Note: the PDK is modified. The flow below ran on ASAP7 with modified .lib files, in which the cells' delays, pin capacitances and power were randomly rescaled. The results are therefore not those of the original ASAP7. The other PDK files (.lef, .gds, wire RC) are unchanged.

==> config.mk <==
export PLATFORM = asap7
export DESIGN_NAME = sar_search_flat
export DESIGN_NICKNAME = d
export VERILOG_FILES = /design/src/rtl/sar_search_if.sv /design/src/rtl/sar_search.sv /design/src/flat_wrapper.sv
export SDC_FILE = /design/constraint.sdc
export NUM_CORES = 1
export LEC_CHECK = 0
export BC_NLDM_LIB_FILES = /design/modified/asap7sc7p5t_AO_RVT_FF_nldm_211120.lib /design/modified/asap7sc7p5t_INVBUF_RVT_FF_nldm_220122.lib /design/modified/asap7sc7p5t_OA_RVT_FF_nldm_211120.lib /design/modified/asap7sc7p5t_SIMPLE_RVT_FF_nldm_211120.lib /design/modified/asap7sc7p5t_SEQ_RVT_FF_nldm_220123.lib
export BUFFER_PORTS_ARGS = -buffer_cell BUFx2_ASAP7_75t_R
export CORE_UTILIZATION = 50
export CORNER = BC
export DETAILED_ROUTE_END_ITERATION = 6
export MAX_ROUTING_LAYER = M5
export PLACE_DENSITY = 0.76
export SYNTH_ARGS = -nofsm -noshare
export SYNTH_HDL_FRONTEND = slang
export SYNTH_SLANG_ARGS = --single-unit
export TNS_END_PERCENT = 100
==> constraint.sdc <==
# times in ps, capacitances in fF
create_clock -name clk -period 160 [get_ports clk]
set_input_delay 0 -clock clk [delete_from_list [all_inputs] [get_ports clk]]
set_output_delay 0 -clock clk [all_outputs]
set_load 2 [all_outputs]
==> src/rtl/sar_search_if.sv <==
// Handshake and comparator bundle for the successive-approximation search.
// The master side requests searches and closes the loop through an external
// comparator (ge); the slave side is the search engine itself.
interface sar_search_if #(
  parameter int BITS = 8
);
  logic            start;
  logic            ge;
  logic [BITS-1:0] guess;
  logic            busy;
  logic            done;
  logic [BITS-1:0] result;

  modport master (
    output start,
    output ge,
    input  guess,
    input  busy,
    input  done,
    input  result
  );

  modport slave (
    input  start,
    input  ge,
    output guess,
    output busy,
    output done,
    output result
  );
endinterface

==> src/rtl/sar_search.sv <==
// Successive-approximation search engine. One trial bit per TEST cycle from
// MSB down to LSB; the external comparator answers "target >= guess" in the
// same cycle, so a search always takes exactly BITS TEST cycles followed by a
// single DONE cycle. result only moves on the final trial or on reset.
module sar_search #(
  parameter int BITS = 8
) (
  input  logic         clk,
  input  logic         rst,
  sar_search_if.slave  bus
);

  typedef enum logic [1:0] {
    IDLE = 2'd0,
    TEST = 2'd1,
    DONE = 2'd2
  } state_t;

  localparam logic [BITS-1:0] MSB_MASK = {1'b1, {(BITS-1){1'b0}}};
  localparam logic [BITS-1:0] LSB_MASK = {{(BITS-1){1'b0}}, 1'b1};

  state_t          state_reg, state_next;
  logic [BITS-1:0] acc_reg, acc_next;
  logic [BITS-1:0] mask_reg, mask_next;
  logic [BITS-1:0] result_reg, result_next;

  logic            in_test;
  logic [BITS-1:0] guess_w;

  // State, accumulator, trial mask and published result registers.
  always_ff @(posedge clk) begin
    if (rst) begin
      state_reg  <= IDLE;
      acc_reg    <= '0;
      mask_reg   <= '0;
      result_reg <= '0;
    end else begin
      state_reg  <= state_next;
      acc_reg    <= acc_next;
      mask_reg   <= mask_next;
      result_reg <= result_next;
    end
  end

  // Next-state logic: accept a request in IDLE, keep or drop one trial bit
  // per TEST cycle, publish the accumulator on the LSB trial.
  always_comb begin
    state_next  = state_reg;
    acc_next    = acc_reg;
    mask_next   = mask_reg;
    result_next = result_reg;
    case (state_reg)
      IDLE: begin
        if (bus.start) begin
          state_next = TEST;
          acc_next   = '0;
          mask_next  = MSB_MASK;
        end
      end
      TEST: begin
        if (bus.ge) begin
          acc_next = acc_reg | mask_reg;
        end
        if (mask_reg == LSB_MASK) begin
          // Final trial: include this cycle's bit in the published value.
          result_next = bus.ge ? (acc_reg | mask_reg) : acc_reg;
          state_next  = DONE;
        end else begin
          mask_next = mask_reg >> 1;
        end
      end
      DONE: begin
        state_next = IDLE;
      end
      default: begin
        state_next = IDLE;
      end
    endcase
  end

  assign in_test = (state_reg == TEST);

  // Candidate is the kept bits plus the bit under trial, forced to zero
  // outside TEST so the comparator sees a quiet bus when idle.
  for (genvar gi = 0; gi < BITS; gi++) begin : g_guess
    assign guess_w[gi] = in_test & (acc_reg[gi] | mask_reg[gi]);
  end

  assign bus.guess  = guess_w;
  assign bus.busy   = in_test;
  assign bus.done   = (state_reg == DONE);
  assign bus.result = result_reg;

endmodule

==> src/flat_wrapper.sv <==
// flat-port wrapper written by rule: the top's interface ports become plain ports
module sar_search_flat 
#(
  parameter int BITS = 8
)
  (clk, rst, bus_start, bus_ge, bus_guess, bus_busy, bus_done, bus_result);
  sar_search_if #(.BITS(BITS)) bus_i ();
  input  logic clk;
  input  logic rst;
  input wire logic [$bits(bus_i.start)-1:0] bus_start;
  input wire logic [$bits(bus_i.ge)-1:0] bus_ge;
  output wire logic [$bits(bus_i.guess)-1:0] bus_guess;
  output wire logic [$bits(bus_i.busy)-1:0] bus_busy;
  output wire logic [$bits(bus_i.done)-1:0] bus_done;
  output wire logic [$bits(bus_i.result)-1:0] bus_result;
  assign bus_i.start = bus_start;
  assign bus_i.ge = bus_ge;
  assign bus_guess = bus_i.guess;
  assign bus_busy = bus_i.busy;
  assign bus_done = bus_i.done;
  assign bus_result = bus_i.result;
  sar_search #(.BITS(BITS)) u_core (.clk(clk), .rst(rst), .bus(bus_i));
endmodule
==> asap7_excerpts/config.mk <==
# Excerpt of asap7/config.mk
# A value set with ?= is a default, which the design's own settings replace.
export DONT_USE_CELLS          = *x1p*_ASAP7* *xp*_ASAP7*
export DONT_USE_CELLS          += SDF* ICG*
export MIN_ROUTING_LAYER       ?= M2
export MIN_CLK_ROUTING_LAYER   ?= M4
export MAX_ROUTING_LAYER       ?= M7
==> asap7_excerpts/tech.lef <==
# Excerpt of asap7/lef/asap7_tech_1x_201209.lef
LAYER M2
  TYPE ROUTING ;
  DIRECTION HORIZONTAL ;
  WIDTH 0.018 ;
  PITCH 0.045 0.036 ;
END M2
LAYER M3
  TYPE ROUTING ;
  DIRECTION VERTICAL ;
  PITCH 0.036 ;
  WIDTH 0.018 ;
END M3
LAYER M4
  TYPE ROUTING ;
  DIRECTION HORIZONTAL ;
  PITCH 0.048 ;
  WIDTH 0.024 ;
END M4
LAYER M5
  TYPE ROUTING ;
  DIRECTION VERTICAL ;
  PITCH 0.048 ;
  WIDTH 0.024 ;
END M5
LAYER M6
  TYPE ROUTING ;
  DIRECTION HORIZONTAL ;
  PITCH 0.064 ;
  WIDTH 0.032 ;
END M6
LAYER M7
  TYPE ROUTING ;
  DIRECTION VERTICAL ;
  PITCH 0.064 ;
  WIDTH 0.032 ;
  TYPE ROUTING ;
  DIRECTION VERTICAL ;
END M7
# Excerpt of asap7/lef/asap7sc7p5t_28_R_1x_220121a.lef
SITE asap7sc7p5t
  CLASS CORE ;
  SIZE 0.054 BY 0.270 ;
END asap7sc7p5t
==> asap7_excerpts/setRC.tcl <==
# Excerpt of asap7/setRC.tcl
# Resistance in kohm and capacitance in fF, per um of wire. Final timing uses extracted values instead.
set_layer_rc -layer M2 -resistance 4.62311E-02 -capacitance 1.84542E-01
set_layer_rc -layer M3 -resistance 3.63251E-02 -capacitance 1.53955E-01
set_layer_rc -layer M4 -resistance 2.03083E-02 -capacitance 1.89434E-01
set_layer_rc -layer M5 -resistance 1.93005E-02 -capacitance 1.71593E-01
set_layer_rc -layer M6 -resistance 1.18619E-02 -capacitance 1.76146E-01
set_layer_rc -layer M7 -resistance 1.25311E-02 -capacitance 1.47030E-01
set_wire_rc -signal -resistance 3.23151E-02 -capacitance 1.73323E-01
set_wire_rc -clock -resistance 5.13971E-02 -capacitance 1.44549E-01
==> asap7_excerpts/modified/cells.lib <==
/* modified .lib: these are not the original PDK's values */
/* Excerpt of the modified library that the flow read. It holds, for a selection of cell families,
   the type with the most instances after synthesis (run 1). Some cells of the worst setup path
   after layout (run 1) are included. Delay tables are given for some arcs of that path, cut to the
   rows and columns near its slews and loads. The other tables are samples, cut to their first index
   points. All files have the units and conditions of the first. Everything else is left out. */
/* /design/modified/asap7sc7p5t_AO_RVT_FF_nldm_211120.lib (modified) */
library (asap7sc7p5t_AO_RVT_FF_nldm_211120) {
  delay_model : table_lookup;
  capacitive_load_unit (1,ff);
  leakage_power_unit : "1pW";
  time_unit : "1ps";
  voltage_unit : "1V";
  input_threshold_pct_fall : 50;
  input_threshold_pct_rise : 50;
  nom_voltage : 0.77;
  output_threshold_pct_fall : 50;
  output_threshold_pct_rise : 50;
  slew_lower_threshold_pct_fall : 10;
  slew_lower_threshold_pct_rise : 10;
  slew_upper_threshold_pct_fall : 90;
  slew_upper_threshold_pct_rise : 90;
  lu_table_template (delay_template_7x7_x1) {
    variable_1 : input_net_transition;
    variable_2 : total_output_net_capacitance;
  }
  power_lut_template (power_template_7x7_x1) {
    variable_1 : input_transition_time;
    variable_2 : total_output_net_capacitance;
  }
  cell (AOI21x1_ASAP7_75t_R) {
    area : 0.11664;
    leakage_power () {
      value : 96.9511;
    }
    pin (Y) {
      direction : output;
      function : "(!A1 * !B) + (!A2 * !B)";
      max_capacitance : 23.04;
      timing () {
        related_pin : "A1";
        timing_sense : negative_unate;
        timing_type : combinational;
        cell_rise (delay_template_7x7_x1) {
          index_1 ("5, 10, 20");
          index_2 ("0.36, 0.72, 1.44");
          values ( \
            "5.49069, 6.44402, 8.26045", \
            "6.35568, 7.41549, 9.26339", \
            "7.53913, 8.75946, 10.9382" \
          );
        }
      }
      internal_power () {
        related_pin : "B";
        when : "(!A1 * !A2)";
        rise_power (power_template_7x7_x1) {
          index_1 ("5, 10");
          index_2 ("0.36, 0.72");
          values ( \
            "0.220864, 0.224116", \
            "0.217147, 0.218951" \
          );
        }
      }
    }
    pin (A1) {
      direction : input;
      capacitance : 1.14061;
    }
    pin (A2) {
      direction : input;
      capacitance : 1.00259;
    }
    pin (B) {
      direction : input;
      capacitance : 1.14229;
    }
  }
}
/* /design/modified/asap7sc7p5t_INVBUF_RVT_FF_nldm_220122.lib (modified) */
library (asap7sc7p5t_INVBUF_RVT_FF_nldm_211120) {
  lu_table_template (delay_template_7x7_x1) {
    variable_1 : input_net_transition;
    variable_2 : total_output_net_capacitance;
  }
  cell (BUFx2_ASAP7_75t_R) {
    area : 0.0729;
    leakage_power () {
      value : 147.864;
    }
    pin (Y) {
      direction : output;
      function : "A";
      max_capacitance : 92.16;
      timing () {
        related_pin : "A";
        timing_sense : positive_unate;
        timing_type : combinational;
        cell_rise (delay_template_7x7_x1) {
          index_1 ("5, 10");
          index_2 ("1.44, 2.88");
          values ( \
            "12.9613, 15.2973", \
            "14.5188, 16.8487" \
          );
        }
      }
    }
    pin (A) {
      direction : input;
      capacitance : 0.502027;
    }
  }
  cell (INVx1_ASAP7_75t_R) {
    area : 0.04374;
    leakage_power () {
      value : 56.426;
    }
    pin (Y) {
      direction : output;
      function : "!A";
      max_capacitance : 46.08;
      timing () {
        related_pin : "A";
        timing_sense : negative_unate;
        timing_type : combinational;
        cell_rise (delay_template_7x7_x1) {
          index_1 ("5, 10, 20");
          index_2 ("0.72, 1.44");
          values ( \
            "3.75808, 5.18704", \
            "4.82754, 6.40386", \
            "6.34103, 8.43486" \
          );
        }
      }
    }
    pin (A) {
      direction : input;
      capacitance : 0.560647;
    }
  }
}
/* /design/modified/asap7sc7p5t_OA_RVT_FF_nldm_211120.lib (modified) */
library (asap7sc7p5t_OA_RVT_FF_nldm_211120) {
  lu_table_template (delay_template_7x7_x1) {
    variable_1 : input_net_transition;
    variable_2 : total_output_net_capacitance;
  }
  power_lut_template (power_template_7x7_x1) {
    variable_1 : input_transition_time;
    variable_2 : total_output_net_capacitance;
  }
  cell (OA211x2_ASAP7_75t_R) {
    area : 0.11664;
    pin (Y) {
      direction : output;
      function : "(A1 * B * C) + (A2 * B * C)";
      max_capacitance : 92.16;
      timing () {
        related_pin : "A1";
        timing_sense : positive_unate;
        timing_type : combinational;
        cell_fall (delay_template_7x7_x1) {
          index_1 ("10, 20, 40");
          index_2 ("1.44, 2.88, 5.76");
          values ( \
            "22.2129, 24.8707, 29.1854", \
            "24.2604, 26.9022, 31.2052", \
            "28.1491, 30.8419, 35.1806" \
          );
        }
      }
    }
    pin (A1) {
      direction : input;
      capacitance : 0.514108;
    }
    pin (A2) {
      direction : input;
      capacitance : 0.541898;
    }
    pin (B) {
      direction : input;
      capacitance : 0.415166;
    }
    pin (C) {
      direction : input;
      capacitance : 0.424898;
    }
  }
  cell (OA21x2_ASAP7_75t_R) {
    area : 0.10206;
    leakage_power () {
      value : 124.313;
    }
    pin (Y) {
      direction : output;
      function : "(A1 * B) + (A2 * B)";
      max_capacitance : 92.16;
      internal_power () {
        related_pin : "B";
        when : "(!A1 * A2)";
        rise_power (power_template_7x7_x1) {
          index_1 ("5, 10, 20");
          index_2 ("1.44, 2.88, 5.76");
          values ( \
            "0.15477, 0.161932, 0.169914", \
            "0.150564, 0.157251, 0.165657", \
            "0.147174, 0.151959, 0.154907" \
          );
        }
      }
    }
    pin (A1) {
      direction : input;
      capacitance : 0.587439;
    }
    pin (A2) {
      direction : input;
      capacitance : 0.616065;
    }
    pin (B) {
      direction : input;
      capacitance : 0.604505;
    }
  }
}
/* /design/modified/asap7sc7p5t_SIMPLE_RVT_FF_nldm_211120.lib (modified) */
library (asap7sc7p5t_SIMPLE_RVT_FF_nldm_250407) {
  lu_table_template (delay_template_7x7) {
    variable_1 : input_net_transition;
    variable_2 : total_output_net_capacitance;
  }
  cell (AND3x1_ASAP7_75t_R) {
    area : 0.08748;
    cell_leakage_power : 98.0131;
    leakage_power () {
      value : 98.0131;
    }
    pin (Y) {
      direction : output;
      function : "(A * B * C)";
      max_capacitance : 46.08;
    }
    pin (A) {
      direction : input;
      capacitance : 0.640256;
    }
    pin (B) {
      direction : input;
      capacitance : 0.600198;
    }
    pin (C) {
      direction : input;
      capacitance : 0.632509;
    }
  }
  cell (AND4x1_ASAP7_75t_R) {
    area : 0.10206;
    pin (Y) {
      direction : output;
      function : "(A * B * C * D)";
      max_capacitance : 46.08;
      timing () {
        related_pin : "C";
        timing_sense : positive_unate;
        timing_type : combinational;
        cell_rise (delay_template_7x7) {
          index_1 ("10, 20");
          index_2 ("0.72, 1.44, 2.88");
          values ( \
            "25.7164, 29.0956, 34.7508", \
            "27.3972, 30.7677, 36.4187" \
          );
        }
      }
    }
    pin (A) {
      direction : input;
      capacitance : 0.644438;
    }
    pin (B) {
      direction : input;
      capacitance : 0.601582;
    }
    pin (C) {
      direction : input;
      capacitance : 0.599869;
    }
    pin (D) {
      direction : input;
      capacitance : 0.617455;
    }
  }
  cell (AND5x2_ASAP7_75t_R) {
    area : 0.2916;
    pin (Y) {
      direction : output;
      function : "(A * B * C * D * E)";
      max_capacitance : 368.64;
      timing () {
        related_pin : "A";
        timing_sense : positive_unate;
        timing_type : combinational;
        cell_rise (delay_template_7x7) {
          index_1 ("5, 10, 20");
          index_2 ("5.76, 11.52, 23.04");
          values ( \
            "33.9836, 44.5972, 63.5125", \
            "35.3645, 45.9982, 64.8999", \
            "38.2823, 48.8863, 67.8298" \
          );
        }
      }
    }
    pin (A) {
      direction : input;
      capacitance : 1.0649;
    }
    pin (B) {
      direction : input;
      capacitance : 1.01783;
    }
    pin (C) {
      direction : input;
      capacitance : 1.04898;
    }
    pin (D) {
      direction : input;
      capacitance : 1.01635;
    }
    pin (E) {
      direction : input;
      capacitance : 1.00486;
    }
  }
  cell (NAND2x1_ASAP7_75t_R) {
    area : 0.08748;
    cell_leakage_power : 115.376;
    leakage_power () {
      value : 115.376;
    }
    pin (Y) {
      direction : output;
      function : "(!A) + (!B)";
      max_capacitance : 46.08;
    }
    pin (A) {
      direction : input;
      capacitance : 0.787655;
    }
    pin (B) {
      direction : input;
      capacitance : 0.788801;
    }
  }
  cell (NAND2x2_ASAP7_75t_R) {
    area : 0.1458;
    pin (Y) {
      direction : output;
      function : "(!A) + (!B)";
      max_capacitance : 92.16;
      timing () {
        related_pin : "B";
        timing_sense : negative_unate;
        timing_type : combinational;
        cell_fall (delay_template_7x7) {
          index_1 ("10, 20, 40");
          index_2 ("2.88, 5.76, 11.52, 23.04");
          values ( \
            "7.86024, 10.7748, 16.4274, 27.6568", \
            "9.70349, 13.4247, 19.3712, 30.6276", \
            "11.9333, 16.8769, 24.5357, 36.5585" \
          );
        }
      }
    }
    pin (A) {
      direction : input;
      capacitance : 1.53234;
    }
    pin (B) {
      direction : input;
      capacitance : 1.62188;
    }
  }
  cell (NOR2x1_ASAP7_75t_R) {
    area : 0.08748;
    cell_leakage_power : 78.4427;
    leakage_power () {
      value : 78.4427;
    }
    pin (Y) {
      direction : output;
      function : "(!A * !B)";
      max_capacitance : 46.08;
      timing () {
        related_pin : "A";
        timing_sense : negative_unate;
        timing_type : combinational;
        cell_rise (delay_template_7x7) {
          index_1 ("5, 10, 20");
          index_2 ("0.72, 1.44");
          values ( \
            "4.66781, 5.96741", \
            "5.50625, 6.84733", \
            "6.58643, 8.18536" \
          );
        }
      }
    }
    pin (A) {
      direction : input;
      capacitance : 0.849763;
    }
    pin (B) {
      direction : input;
      capacitance : 0.861268;
    }
  }
  cell (OR5x1_ASAP7_75t_R) {
    area : 0.11664;
    cell_leakage_power : 65.947;
    leakage_power () {
      value : 65.947;
    }
    pin (Y) {
      direction : output;
      function : "(A) + (B) + (C) + (D) + (E)";
      max_capacitance : 46.08;
      timing () {
        related_pin : "A";
        timing_sense : positive_unate;
        timing_type : combinational;
        cell_rise (delay_template_7x7) {
          index_1 ("5, 10");
          index_2 ("0.72, 1.44");
          values ( \
            "7.87955, 9.28736", \
            "8.87802, 10.2856" \
          );
        }
      }
    }
    pin (A) {
      direction : input;
      capacitance : 0.476566;
    }
    pin (B) {
      direction : input;
      capacitance : 0.438882;
    }
    pin (C) {
      direction : input;
      capacitance : 0.437198;
    }
    pin (D) {
      direction : input;
      capacitance : 0.437539;
    }
    pin (E) {
      direction : input;
      capacitance : 0.471785;
    }
  }
}
/* /design/modified/asap7sc7p5t_SEQ_RVT_FF_nldm_220123.lib (modified) */
library (asap7sc7p5t_SEQ_RVT_FF_nldm_220123) {
  lu_table_template (delay_template_7x7) {
    variable_1 : input_net_transition;
    variable_2 : total_output_net_capacitance;
  }
  power_lut_template (passive_power_template_7x1) {
    variable_1 : input_transition_time;
  }
  cell (DFFHQNx1_ASAP7_75t_R) {
    area : 0.2916;
    leakage_power () {
      value : 284.819;
    }
    pin (QN) {
      direction : output;
      function : "IQN";
      max_capacitance : 46.08;
      timing () {
        related_pin : "CLK";
        timing_sense : non_unate;
        timing_type : rising_edge;
        cell_rise (delay_template_7x7) {
          index_1 ("20, 40");
          index_2 ("0.72, 1.44, 2.88");
          values ( \
            "29.5555, 32.1555, 36.4031", \
            "32.446, 35.0508, 39.2969" \
          );
        }
      }
    }
    pin (CLK) {
      direction : input;
      capacitance : 0.381067;
      internal_power () {
        when : "(!D * !QN)";
        fall_power (passive_power_template_7x1) {
          index_1 ("5, 10");
          values ( \
            "0.729938, 0.724046" \
          );
        }
      }
    }
    pin (D) {
      direction : input;
      capacitance : 0.453585;
    }
    ff (IQN,IQNN) {
      clocked_on : "CLK";
      next_state : "!D";
    }
  }
}
(results with the modified .lib)
## Yosys cells after proc, flatten, opt, wreduce, memory -nomap -nowiden

Cells that the tools add are included.

| operators by class | value |
|---|---|
| equal/unequal tests | 6 |
| mux-type cells | 9 |
| bitwise gates (word level) | 17 |
| reduce and logical (&&, ||, !) cells | 6 |

Operators by type and width:

| operator | count |
|---|---|
| two-way mux 8 bit | 4 |
| one-hot mux 8 bit (2 select lines) | 2 |
| bitwise AND 1 bit | 8 |
| equality test 8 x 1 -> 1 bit, second input constant | 1 |
| bitwise OR 1 bit | 8 |
| bitwise OR 8 bit | 1 |
| != test 2 bit, second input constant | 3 |
| AND reduction 2 bit | 3 |
| two-way mux 2 bit | 2 |
| one-hot mux 2 bit (2 select lines) | 1 |
| AND reduction 3 bit | 1 |
| equality test 2 x 1 -> 1 bit, second input constant | 1 |
| equality test 2 bit, second input constant | 1 |
| logical NOT 2 bit | 1 |
| nonzero test 2 bit | 1 |

| storage, ports and cells | value |
|---|---|
| register bits | 26 |
| input bits | 4 |
| output and inout port bits | 18 |
| word-level logic and storage cells | 42 |

## Longest topological paths before layout

Gate-level depths: netlist (run 1).

| depth | value |
|---|---|
| depth after elaboration | 3 |
| depth in mapped cells | 6 |
| depth with buffers taken out | 5 |

## Least setup slack after synthesis (run 1)

OpenSTA, ideal clock, no wires.

| path | value |
|---|---|
| path type | register -> register |
| start | register u_core.mask_reg[6] |
| end | register u_core.result_reg[0], in the netlist u_core.bus.result[0] |
| library setup time | 7.2 ps |
| arrival | 152.8 ps |
| data required time | 152.8 ps |
| path slack | 0.0 ps |
| cell stages (with the launch flop) | 6 |
| path buffers | 1 |
| period minus slack after synthesis | 160.0 ps |
| cells stage by stage | DFFHQNx1 > BUFx6f > AND4x1 > AND5x2 > NAND2x2 > OA211x2 |

| on the way | value |
|---|---|
| word-level cells in the longest chain between the ends | 2 |

RTL lines:

| item | RTL line | RTL |
|---|---|---|
| from (decl) | sar_search.sv:24 | `logic [BITS-1:0] mask_reg, mask_next;` |
| from (signal assigned) | sar_search.sv:40 | `mask_reg <= mask_next;` |
| equality test 8 x 1 -> 1 bit | sar_search.sv:64 | `if (mask_reg == LSB_MASK) begin` |
| AND reduction 2 bit (no source line) | -- |  |
| to (signal assigned) | sar_search.sv:41 | `result_reg <= result_next;` |
| to (decl) | sar_search.sv:25 | `logic [BITS-1:0] result_reg, result_next;` |

Every way passes these cells.
A chain may end at the register's enable or synchronous reset.

## Worst setup path in the final report (run 1)

| path | value |
|---|---|
| start | register u_core.mask_reg[5] |
| end | register u_core.result_reg[0], in the netlist u_core.bus.result[0] |

The elaborated chain is that of the path after synthesis.

## Use of the excerpt's cells after synthesis (run 1)

Cells by type:

| library cell | count | area (um^2) |
|---|---|---|
| DFFHQNx1 | 26 | 7.582 |
| INVx1 | 15 | 0.656 |
| OA21x2 | 13 | 1.327 |
| AOI21x1 | 8 | 0.933 |
| AND3x1 | 8 | 0.700 |
| NOR2x1 | 8 | 0.700 |
| BUFx2 | 7 | 0.510 |
| NAND2x1 | 3 | 0.262 |
| NAND2x2 | 2 | 0.292 |
| OA211x2 | 2 | 0.233 |
| AND5x2 | 1 | 0.292 |
| OR5x1 | 1 | 0.117 |
| AND4x1 | 1 | 0.102 |
| other types (12) | 32 | 4.272 |
| total | 127 | 17.977 |

## Cell delays on the worst setup path of the routed design (run 1)

Extracted parasitics: loads include the wires, and delays are computed at the effective capacitance, not at the whole load.

| start of the path | value |
|---|---|
| path type | register -> register |
| clock arrival at the launching flip-flop | 34.2 ps |

Arc by arc:

| library cell | pins | edges | wire delay to the input (ps) | input slew (ps) | fanout | output load (fF) | arc delay (ps) |
|---|---|---|---|---|---|---|---|
| DFFHQNx1 | CLK->QN | rise->rise | 0.0 | 25.9 | 2 | 1.34 | 32.6 |
| AND4x1 | C->Y | rise->rise | 0.1 | 12.9 | 1 | 1.13 | 28.1 |
| AND5x2 | A->Y | rise->rise | 0.1 | 15.0 | 9 | 7.16 | 39.0 |
| NAND2x2 | B->Y | rise->fall | 1.0 | 35.2 | 8 | 7.54 | 18.0 |
| OA211x2 | A1->Y | fall->fall | 0.3 | 25.7 | 1 | 0.56 | 23.7 |

| at the end point | value |
|---|---|
| arrival | 177.2 ps |
| data required time | 194.5 ps |
| path slack | 17.3 ps |

(results with the modified .lib)
==> flow_metrics.env, run 1 <==
export IMPL_cp_arrival_ps=177
export IMPL_pwr_share_comb_pct=9.7
export IMPL_dp_hpwl_um=248.3
export IMPL_synth_compound_area_share_pct=30.74
export IMPL_leakage_nw=19.93
export IMPL_hold_violations=0
export IMPL_ys_warn_count=1
export IMPL_port_buffers=21
export IMPL_drtAntennaViolNets=0
export IMPL_end_kind="register"
export IMPL_pwr_share_seq_pct=65.1
export IMPL_die_width_um=7.996
export IMPL_clk_pin_slew_ps=26
export IMPL_cts_tree="done"
export IMPL_gp_congestion=0.5340
export IMPL_dieArea_um2=63.94
export IMPL_max_stage_delay_ps=39
export IMPL_cts_resized=0
export IMPL_cts_buffer_depth=2
export IMPL_coreArea_um2=33.68
export IMPL_clock_sinks=26
export IMPL_switching_share_pct=23.11
export IMPL_fin_nets=156
export IMPL_grt_pass1_wl_um=528
export IMPL_synth_area_leaders="DFFHQNx1 42%, OA21x2 7.4%, OAI22x1 6.5%"
export IMPL_multiInputGateArea_um2=8.442
export IMPL_fin_crit_ps=142.7
export IMPL_ctsHoldBuffers=3
export IMPL_critPathLaunchType="register"
export IMPL_grt_pass1_vias=1155
export IMPL_routed_via_density=6.083
export IMPL_crit_family="simple AND/OR/NAND/NOR gates"
export IMPL_wl_m4_um=24
export IMPL_p_int_mw=0.2927
export IMPL_synth_simple_area_share_pct=16.22
export IMPL_switching_power_mw=0.08796
export IMPL_num_vias=1174
export IMPL_synth_cell_types=25
export IMPL_diodes=0
export IMPL_syn_area_per_cell_um2=0.1416
export IMPL_track_usage_pct=8.244
export IMPL_final_common_cell="BUFx2"
export IMPL_status="finished, final reports clean"
export IMPL_max_slew_margin_pct=84.95
export IMPL_syn_area_um2=17.98
export IMPL_clock_fmax_mhz=7009
export IMPL_cts_max_level=1
export IMPL_cts_setup_buffers=0
export IMPL_drive_above_1_share_pct=39.07
export IMPL_insertion_delay_ps=34
export IMPL_slew_violations=0
export IMPL_wl_per_cell_um=1.653
export IMPL_route_m3_wl_um=152
export IMPL_final_util_pct=61.86
export IMPL_drt_iter0_markers=19
export IMPL_setup_tns_ps=0
export IMPL_first_pass_iters=2
export IMPL_rsz0062_at_grt="no"
export IMPL_ys_ff_latch=26
export IMPL_ys_seq_area_share_pct=42.17
export IMPL_synth_adder_area_share_pct=0
export IMPL_synth_largest_area_cell="DFFHQNx1"
export IMPL_ff_latch_area_um2=7.582
export IMPL_wirelength_um=319
export IMPL_ioPinCount=22
export IMPL_drcViolationCount=0
export IMPL_p_per_area_nw_per_um2=18270
export IMPL_syn_to_final_growth_pct=15.90
export IMPL_synth_xor_area_share_pct=0
export IMPL_grt_max_degree=15
export IMPL_topRoutingLayerUsed="M5"
export IMPL_layout_common_cells="27 x BUFx2, 26 x DFFHQNx1, 15 x INVx1, 13 x OA21x2, 9 x BUFx3"
export IMPL_start_util_pct=53.38
export IMPL_route_layer_m2_wl_um=135
export IMPL_clkPwrFrac_pct=25.3
export IMPL_synth_fp_nets=131
export IMPL_crit_path_top_delay_cell="AND5x2"
export IMPL_critPathKind="reg2reg"
export IMPL_setup_violations=0
export IMPL_synth_top_cell_area_share_pct=42.17
export IMPL_grt_overflow=0
export IMPL_syn_inst=127
export IMPL_clockRootBuffer="BUFx2"
export IMPL_cp_max_fo=9
export IMPL_num_rows=21
export IMPL_worst_pin_slew_ps=48.17
export IMPL_cp_cell_sequence="AND4x1 -> AND5x2 -> NAND2x2 -> OA211x2"
export IMPL_synth_comb_area_leader="compound AO/OA/AOI/OAI gates"
export IMPL_min_period_over_period_pct=89.18
export IMPL_cp_required_ps=195
export IMPL_clock_skew_ps=2.671
export IMPL_crit_buf_inv=0
export IMPL_min_path_type="in2reg"
export IMPL_die_y_um=7.996
export IMPL_ir_drop_mv=4.917
export IMPL_fill_cells=175
export IMPL_max_cap_viol_count=0
export IMPL_cts_inserted_buffers=3
[synthesized netlist by cell type]
master    instances
AO211x2           1
AOI211x1          6
BUFx3             1
BUFx2             7
OA21x2           13
OA211x2           2
NAND2x1           3
INVx1            15
OR4x1             1
DFFHQNx1         26
OR3x1             1
OAI21x1           2
AND4x1            1
BUFx6f            4
OR5x1             1
NOR2x1            8
AND3x1            8
OAI22x1           8
BUFx4f            1
AOI21x1           8
NAND2x2           2
AND2x2            2
AND5x2            1
AO21x1            4
OR2x2             1
[tightest hold or removal path, stage by stage]
cell and delay [ps]:
BUFx2 10, BUFx2 15, INVx1 7, AND3x1 13
[layer usage]
| layer | GRT usage [%] | up-vias |
|---|---|---|
| M1 | - | 480 |
| M2 | 14.84 | 621 |
| M3 | 12.57 | 62 |
| M4 | 1.571 | 11 |
| M5 | 1.777 | 0 |
| M6 | - | 0 |
| M7 | - | - |
[per-stage QoR]
| stage | hold slack [ps] | std cells | power, mW | instance area, µm² | worst slack (ps) |
|---|---|---|---|---|---|
| final | 1.607 | 193 | 0.3807 | 20.83 | 17.32 |
| after global routing | 1.426 | 193 | 0.3885 | 20.83 | 14.34 |
| after CTS | 1.574 | 193 | 0.3799 | 20.83 | 18.07 |
| after detailed placement | 21.65 | 186 | 0.2931 | 20.22 | 15.76 |
| after global placement | 20.79 | 186 | 0.2930 | 20.22 | 18.11 |
| after floorplan | 16.10 | 127 | 0.2881 | 17.98 | 6.578 |
[final cells by class]
cell class | instances | share of cell area (%)
flip-flops and latches | 26 | 36.39
clock buffers | 4 | 1.889
repair buffers | 33 | 12.18
multi-input cells | 73 | 40.52
well taps | 42 | 5.878
inverters | 15 | 3.149
[logic make-up (layout without fill, tap and decap cells)]
| logic type | Yosys count | after routing |
|---|---|---|
| compound gates | 44 | 44 |
| buf+inv | 28 | 52 |
| flops | 26 | 26 |
| simple gates | 29 | 29 |
[path summary, 6_finish.rpt]
check	slack [ps]	from	depth (start not counted)	end
worst max-delay path	17	u_core.mask_reg[5]	4	u_core.bus.result[0]
worst min register to register	33	u_core.bus.result[4]	1	u_core.bus.result[4]
worst min-delay path	2	rst	4	u_core.mask_reg[7]
worst max register to register	17	u_core.mask_reg[5]	4	u_core.bus.result[0]
[power groups by stage]
stage,Clock (mW),Combinational (mW),Sequential (mW)
after CTS,0.0953,0.0368,0.248
after global placement,0,0.0354,0.258
after floorplan,0,0.0310,0.257
after detailed placement,0,0.0355,0.258
after global routing,0.102,0.0385,0.248
final,0.0962,0.0367,0.248
(Power assumes the default switching activity.)
==> run 2: changes to the inputs <==
--- a/config.mk
+++ b/config.mk
@@ -11,7 +11,7 @@
 export CORNER = BC
 export DETAILED_ROUTE_END_ITERATION = 6
 export MAX_ROUTING_LAYER = M5
-export PLACE_DENSITY = 0.76
+export PLACE_DENSITY = 0.73
 export SYNTH_ARGS = -nofsm -noshare
 export SYNTH_HDL_FRONTEND = slang
 export SYNTH_SLANG_ARGS = --single-unit
==> constraint.sdc (replaced) <==
# times in ps, capacitances in fF
create_clock -name clk -period 150 [get_ports clk]
set_input_delay 0 -clock clk [delete_from_list [all_inputs] [get_ports clk]]
set_output_delay 0 -clock clk [all_outputs]
set_load 2 [all_outputs]
(results with the modified .lib)
==> run 2 against run 1 <==
Compared with the run above: register-to-register slack worse by 8 ps; die area is the same; largest power group unchanged; global-route usage rose by 0.23 points; sequential power increased by 6%; worst hold slack improved by 0.14 ps; sequential share of layout area increased by 0.18 points; critical path depth stayed put; sequential cell count stayed put; critical endpoint unchanged.
==> flow_metrics.env, run 2 (synthesis gave the netlist of run 1 again) <==
export IMPL_cts_tree="done"
export IMPL_status="finished, final reports clean"
export IMPL_fin_crit_ps=140.8
export IMPL_setup_violations=0
export IMPL_diodes=0
export IMPL_critPathLaunchType="register"
export IMPL_drt_iter0_markers=46
export IMPL_clockRootBuffer="BUFx2"
export IMPL_whs_endpoint="u_core.mask_reg[7]"
export IMPL_dp_hpwl_um=248.6
export IMPL_rrSetupSlack_ps=9
export IMPL_clock_fmax_mhz=7104
export IMPL_wl_per_cell_um=1.663
export IMPL_die_y_um=7.996
export IMPL_worst_pin_slew_ps=48.16
export IMPL_clock_sinks=26
export IMPL_dieArea_um2=63.94
export IMPL_port_buffers=21
export IMPL_drcViolationCount=0
export IMPL_syn_to_final_growth_pct=15.33
export IMPL_route_m3_wl_um=150
export IMPL_fin_nets=156
export IMPL_min_path_type="in2reg"
export IMPL_fill_cells=172
export IMPL_p_per_area_nw_per_um2=18880
export IMPL_track_usage_pct=8.472
export IMPL_ctsHoldBuffers=3
export IMPL_grt_max_degree=16
export IMPL_hp_start="rst"
export IMPL_min_period_over_period_pct=93.84
export IMPL_routed_via_density=6.145
export IMPL_clk_pin_slew_ps=29
export IMPL_end_kind="register"
export IMPL_rsz0062_at_grt="no"
export IMPL_gp_congestion=0.5296
export IMPL_cp_required_ps=188
export IMPL_worstReg2RegStart="u_core.mask_reg[5]"
export IMPL_cts_resized=0
export IMPL_holdWs_ps=1.751
export IMPL_cts_max_level=1
export IMPL_multiInputGateArea_um2=8.442
export IMPL_hold_violations=0
export IMPL_cts_buffer_depth=2
export IMPL_route_layer_m2_wl_um=132
export IMPL_start_util_pct=53.38
export IMPL_coreArea_um2=33.68
export IMPL_cp_arrival_ps=179
export IMPL_final_util_pct=61.56
export IMPL_crit_path_top_delay_cell="AND5x2"
export IMPL_post_dp_cell_area_um2=20.22
export IMPL_r2r_cells=4
export IMPL_max_cap_viol_count=0
export IMPL_ioPinCount=22
export IMPL_hold_depth=4
export IMPL_drtAntennaViolNets=0
export IMPL_grt_pass1_vias=1140
export IMPL_grt_pass1_wl_um=544
export IMPL_cp_cell_sequence="AND4x1 -> AND5x2 -> NAND2x2 -> OA211x2"
export IMPL_r2r_end="u_core.bus.result[0]"
export IMPL_ir_drop_mv=4.969
export IMPL_leakage_nw=19.74
export IMPL_critPathKind="reg2reg"
export IMPL_cts_inserted_buffers=3
export IMPL_wirelength_um=321
export IMPL_cts_setup_buffers=0
export IMPL_layout_common_cells="27 x BUFx2, 26 x DFFHQNx1, 15 x INVx1, 13 x OA21x2, 9 x BUFx3"
export IMPL_max_slew_margin_pct=84.95
export IMPL_slew_violations=0
export IMPL_cp_max_fo=9
export IMPL_num_rows=21
export IMPL_grt_overflow=0
export IMPL_insertion_delay_ps=36
export IMPL_fin_area_um2=20.73
export IMPL_clock_skew_ps=3.565
export IMPL_wl_m4_um=27
export IMPL_final_common_cell="BUFx2"
export IMPL_ff_latch_area_um2=7.582
export IMPL_die_width_um=7.996
export IMPL_drive_above_1_share_pct=39.07
export IMPL_max_stage_delay_ps=39
export IMPL_first_pass_iters=2
export IMPL_num_vias=1186
## run 2: where the power goes
part           switching, mW  internal, mW  total [mW]
clock                 0.0665        0.0212      0.0877
sequential           0.00206         0.262       0.264
combinational         0.0282        0.0111      0.0393
## run 2: how the worst max path moves through the flow
| stage | startpoint | endpoint | cells past startpoint |
|---|---|---|---|
| after CTS | u_core.mask_reg[5] | u_core.bus.result[0] | 4 |
| after floorplan | u_core.mask_reg[6] | u_core.bus.result[0] | 5 |
| after global placement | u_core.mask_reg[6] | u_core.bus.result[7] | 4 |
| after global routing | u_core.state_reg[0] | bus_guess[2] | 5 |
| final | u_core.mask_reg[5] | u_core.bus.result[0] | 4 |
| after detailed placement | u_core.mask_reg[5] | u_core.bus.result[0] | 4 |
## run 2: metrics by stage
stage / TNS (ps) / instances / power, mW / setup WS [ps]
3_3_place_gp: 0 / 186 / 0.3127 / 9.864
3_5_place_dp: 0 / 186 / 0.3130 / 6.060
4_1_cts: 0 / 193 / 0.3918 / 10.43
5_1_grt: 0 / 193 / 0.4003 / 4.913
6_report: 0 / 193 / 0.3914 / 9.235
2_1_floorplan: -2.155 / 127 / 0.3073 / -1.077
## run 2: area by class of cell
type / count / share of cell area, %
timing repair buffer: 33 / 12.24
multi-input combinational: 73 / 40.72
inverter: 15 / 3.165
tap: 42 / 5.907
clock inverter: 1 / 0.3516
sequential: 26 / 36.57
clock buffer: 3 / 1.055
## run 2: per-layer routing
metal / up-vias / GRT usage, % / part of all wire, %
M2: 631 / 15.73 / 41
M1: 480 / - / -
M6: 0 / - / 0
M4: 13 / 1.760 / 8.4
M5: 0 / 2.304 / 3.1
M3: 62 / 12.04 / 47
M7: - / - / 0
## run 2: worst max-delay path, delay by kind of cell (launching register included)
kind	cells	cell delay [ps]
compound gates	1	24
flops	1	34
simple gates	3	83
==> run 3: changes to the inputs <==
--- a/config.mk
+++ b/config.mk
@@ -12,6 +12,7 @@
 export DETAILED_ROUTE_END_ITERATION = 6
 export MAX_ROUTING_LAYER = M5
 export PLACE_DENSITY = 0.73
+export SETUP_SLACK_MARGIN = 20.0
 export SYNTH_ARGS = -nofsm -noshare
 export SYNTH_HDL_FRONTEND = slang
 export SYNTH_SLANG_ARGS = --single-unit
(results with the modified .lib)
==> run 3 against run 2 <==
Compared with the run above: die area unchanged; first-iteration DRC count shrank 61%; sequential cell count stayed put; global-route usage barely moved; critical endpoint is now u_core.bus.result[2].
==> flow_metrics.env, run 3 (synthesis gave the netlist of run 1 again) <==
export IMPL_status="finished, final reports clean"
export IMPL_clk_pin_slew_ps=26
export IMPL_grt_max_degree=15
export IMPL_slew_violations=0
export IMPL_whs_endpoint="u_core.acc_reg[0]"
export IMPL_cts_max_level=1
export IMPL_diodes=0
export IMPL_syn_to_final_growth_pct=19.38
export IMPL_num_vias=1234
export IMPL_worst_pin_slew_ps=46.88
export IMPL_cp_max_fo=4
export IMPL_drcViolationCount=0
export IMPL_grt_overflow=0
export IMPL_grt_pass1_vias=1192
export IMPL_num_rows=21
export IMPL_drive_above_1_share_pct=41.67
export IMPL_fin_ws_ps=9.344
export IMPL_multiInputGateArea_um2=8.558
export IMPL_max_cap_viol_count=0
export IMPL_cp_required_ps=183
export IMPL_min_period_over_period_pct=93.77
export IMPL_worstReg2RegStart="u_core.mask_reg[3]"
export IMPL_fin_cells=198
export IMPL_clockRootBuffer="BUFx2"
export IMPL_rrSetupSlack_ps=9
export IMPL_hold_depth=4
export IMPL_grt_pass1_wl_um=555
export IMPL_drt_iter0_markers=18
export IMPL_fin_nets=161
export IMPL_leakage_nw=21.20
export IMPL_cp_arrival_ps=174
export IMPL_first_pass_iters=2
export IMPL_p_per_area_nw_per_um2=19150
export IMPL_die_y_um=7.996
export IMPL_routed_via_density=6.232
export IMPL_ioPinCount=22
export IMPL_start_util_pct=53.38
export IMPL_hold_violations=0
export IMPL_holdWs_ps=5.727
export IMPL_layout_common_cells="26 x BUFx2, 25 x DFFHQNx1, 14 x INVx1, 13 x OA21x2, 12 x BUFx3"
export IMPL_dieArea_um2=63.94
export IMPL_drtAntennaViolNets=0
export IMPL_wl_per_cell_um=1.631
export IMPL_r2r_cells=4
export IMPL_max_slew_margin_pct=85.35
export IMPL_cts_buffer_depth=2
export IMPL_final_common_cell="BUFx2"
export IMPL_hp_start="bus_ge"
export IMPL_ir_drop_mv=4.918
export IMPL_gp_congestion=0.4849
export IMPL_end_kind="register"
export IMPL_clock_skew_ps=2.307
export IMPL_coreArea_um2=33.68
export IMPL_track_usage_pct=8.507
export IMPL_dp_hpwl_um=237.8
export IMPL_min_path_type="in2reg"
export IMPL_cts_inserted_buffers=3
export IMPL_clock_fmax_mhz=7110
export IMPL_wirelength_um=323
export IMPL_dpl_worst_slack_ps=6.609
export IMPL_insertion_delay_ps=35
export IMPL_setup_tns_ps=0
export IMPL_die_width_um=7.996
export IMPL_critPathLaunchType="register"
export IMPL_critPathKind="reg2reg"
export IMPL_clock_sinks=26
export IMPL_fill_cells=190
export IMPL_fin_crit_ps=140.7
export IMPL_port_buffers=21
export IMPL_design_power_total_mw=0.4111
export IMPL_dp_cells=186
export IMPL_setup_violations=0
export IMPL_ff_latch_area_um2=7.596
export IMPL_rsz0062_at_grt="yes"
export IMPL_r2r_end="u_core.bus.result[2]"
export IMPL_cts_tree="done"
run 3: cell count changes in the layout (fill, tap and decap cells not counted), sizes merged:
cell  change
BUF       +5
INV       -1
AND5      +1
run 3: area by class of cell:
| class | instances | share of cell area [%] |
|---|---|---|
| clock buffer | 4 | 1.834 |
| inverter | 15 | 3.125 |
| multi-input combinational | 74 | 39.88 |
| sequential | 26 | 35.39 |
| tap | 42 | 5.707 |
| timing repair buffer | 37 | 14.06 |
run 3: how the worst max path moves through the flow:
stage                                   from              endpoint  slack (ps)  cells past startpoint
final                     u_core.mask_reg[3]  u_core.bus.result[2]           9                      4
after global routing      u_core.mask_reg[4]  u_core.bus.result[2]           5                      4
after CTS                 u_core.mask_reg[6]  u_core.bus.result[7]          10                      4
after detailed placement  u_core.mask_reg[5]  u_core.bus.result[0]           7                      4
after global placement    u_core.mask_reg[6]  u_core.bus.result[0]           9                      4
after floorplan           u_core.mask_reg[6]  u_core.bus.result[0]          -1                      5
run 3: timing repair:
item                                    4_1_cts  5_1_grt
cloned                                        1        1
hold buffers                                  3        0
pin swaps                                     1        4
gates resized for setup                       1        7
setup buffers                                 2        1
endpoints found under the hold margin        15        0
endpoints found under the setup margin       24       25
run 3: per-stage QoR:
stage	utilization, %	cell area, µm²
floorplan	-	18.02
finish	63.72	21.46
detailed placement	60.04	20.22
CTS	62.81	21.16
global route	63.72	21.46
global placement	60.04	20.22
run 3: power by group:
group | internal (mW) | leakage, nW | switching (mW)
logic | 0.0148 | 12.5 | 0.0294
registers | 0.262 | 8.18 | 0.00226
clock network | 0.0389 | 0.481 | 0.0635
run 3: metal layers:
| layer | vias to the layer above | global-route usage (%) | wire [µm] |
|---|---|---|---|
| M7 | - | - | 0 |
| M6 | 0 | - | 0 |
| M5 | 0 | 2.436 | 11 |
| M4 | 17 | 1.257 | 17 |
| M3 | 54 | 13.01 | 160 |
| M2 | 669 | 15.09 | 133 |
| M1 | 494 | - | - |
run 3: critical path, cell delays in order (launching register included):
cell and delay (ps):
DFFHQNx1 32, AND4x1 32, AND5x1 40, AND3x1 26
AOI211x1 8
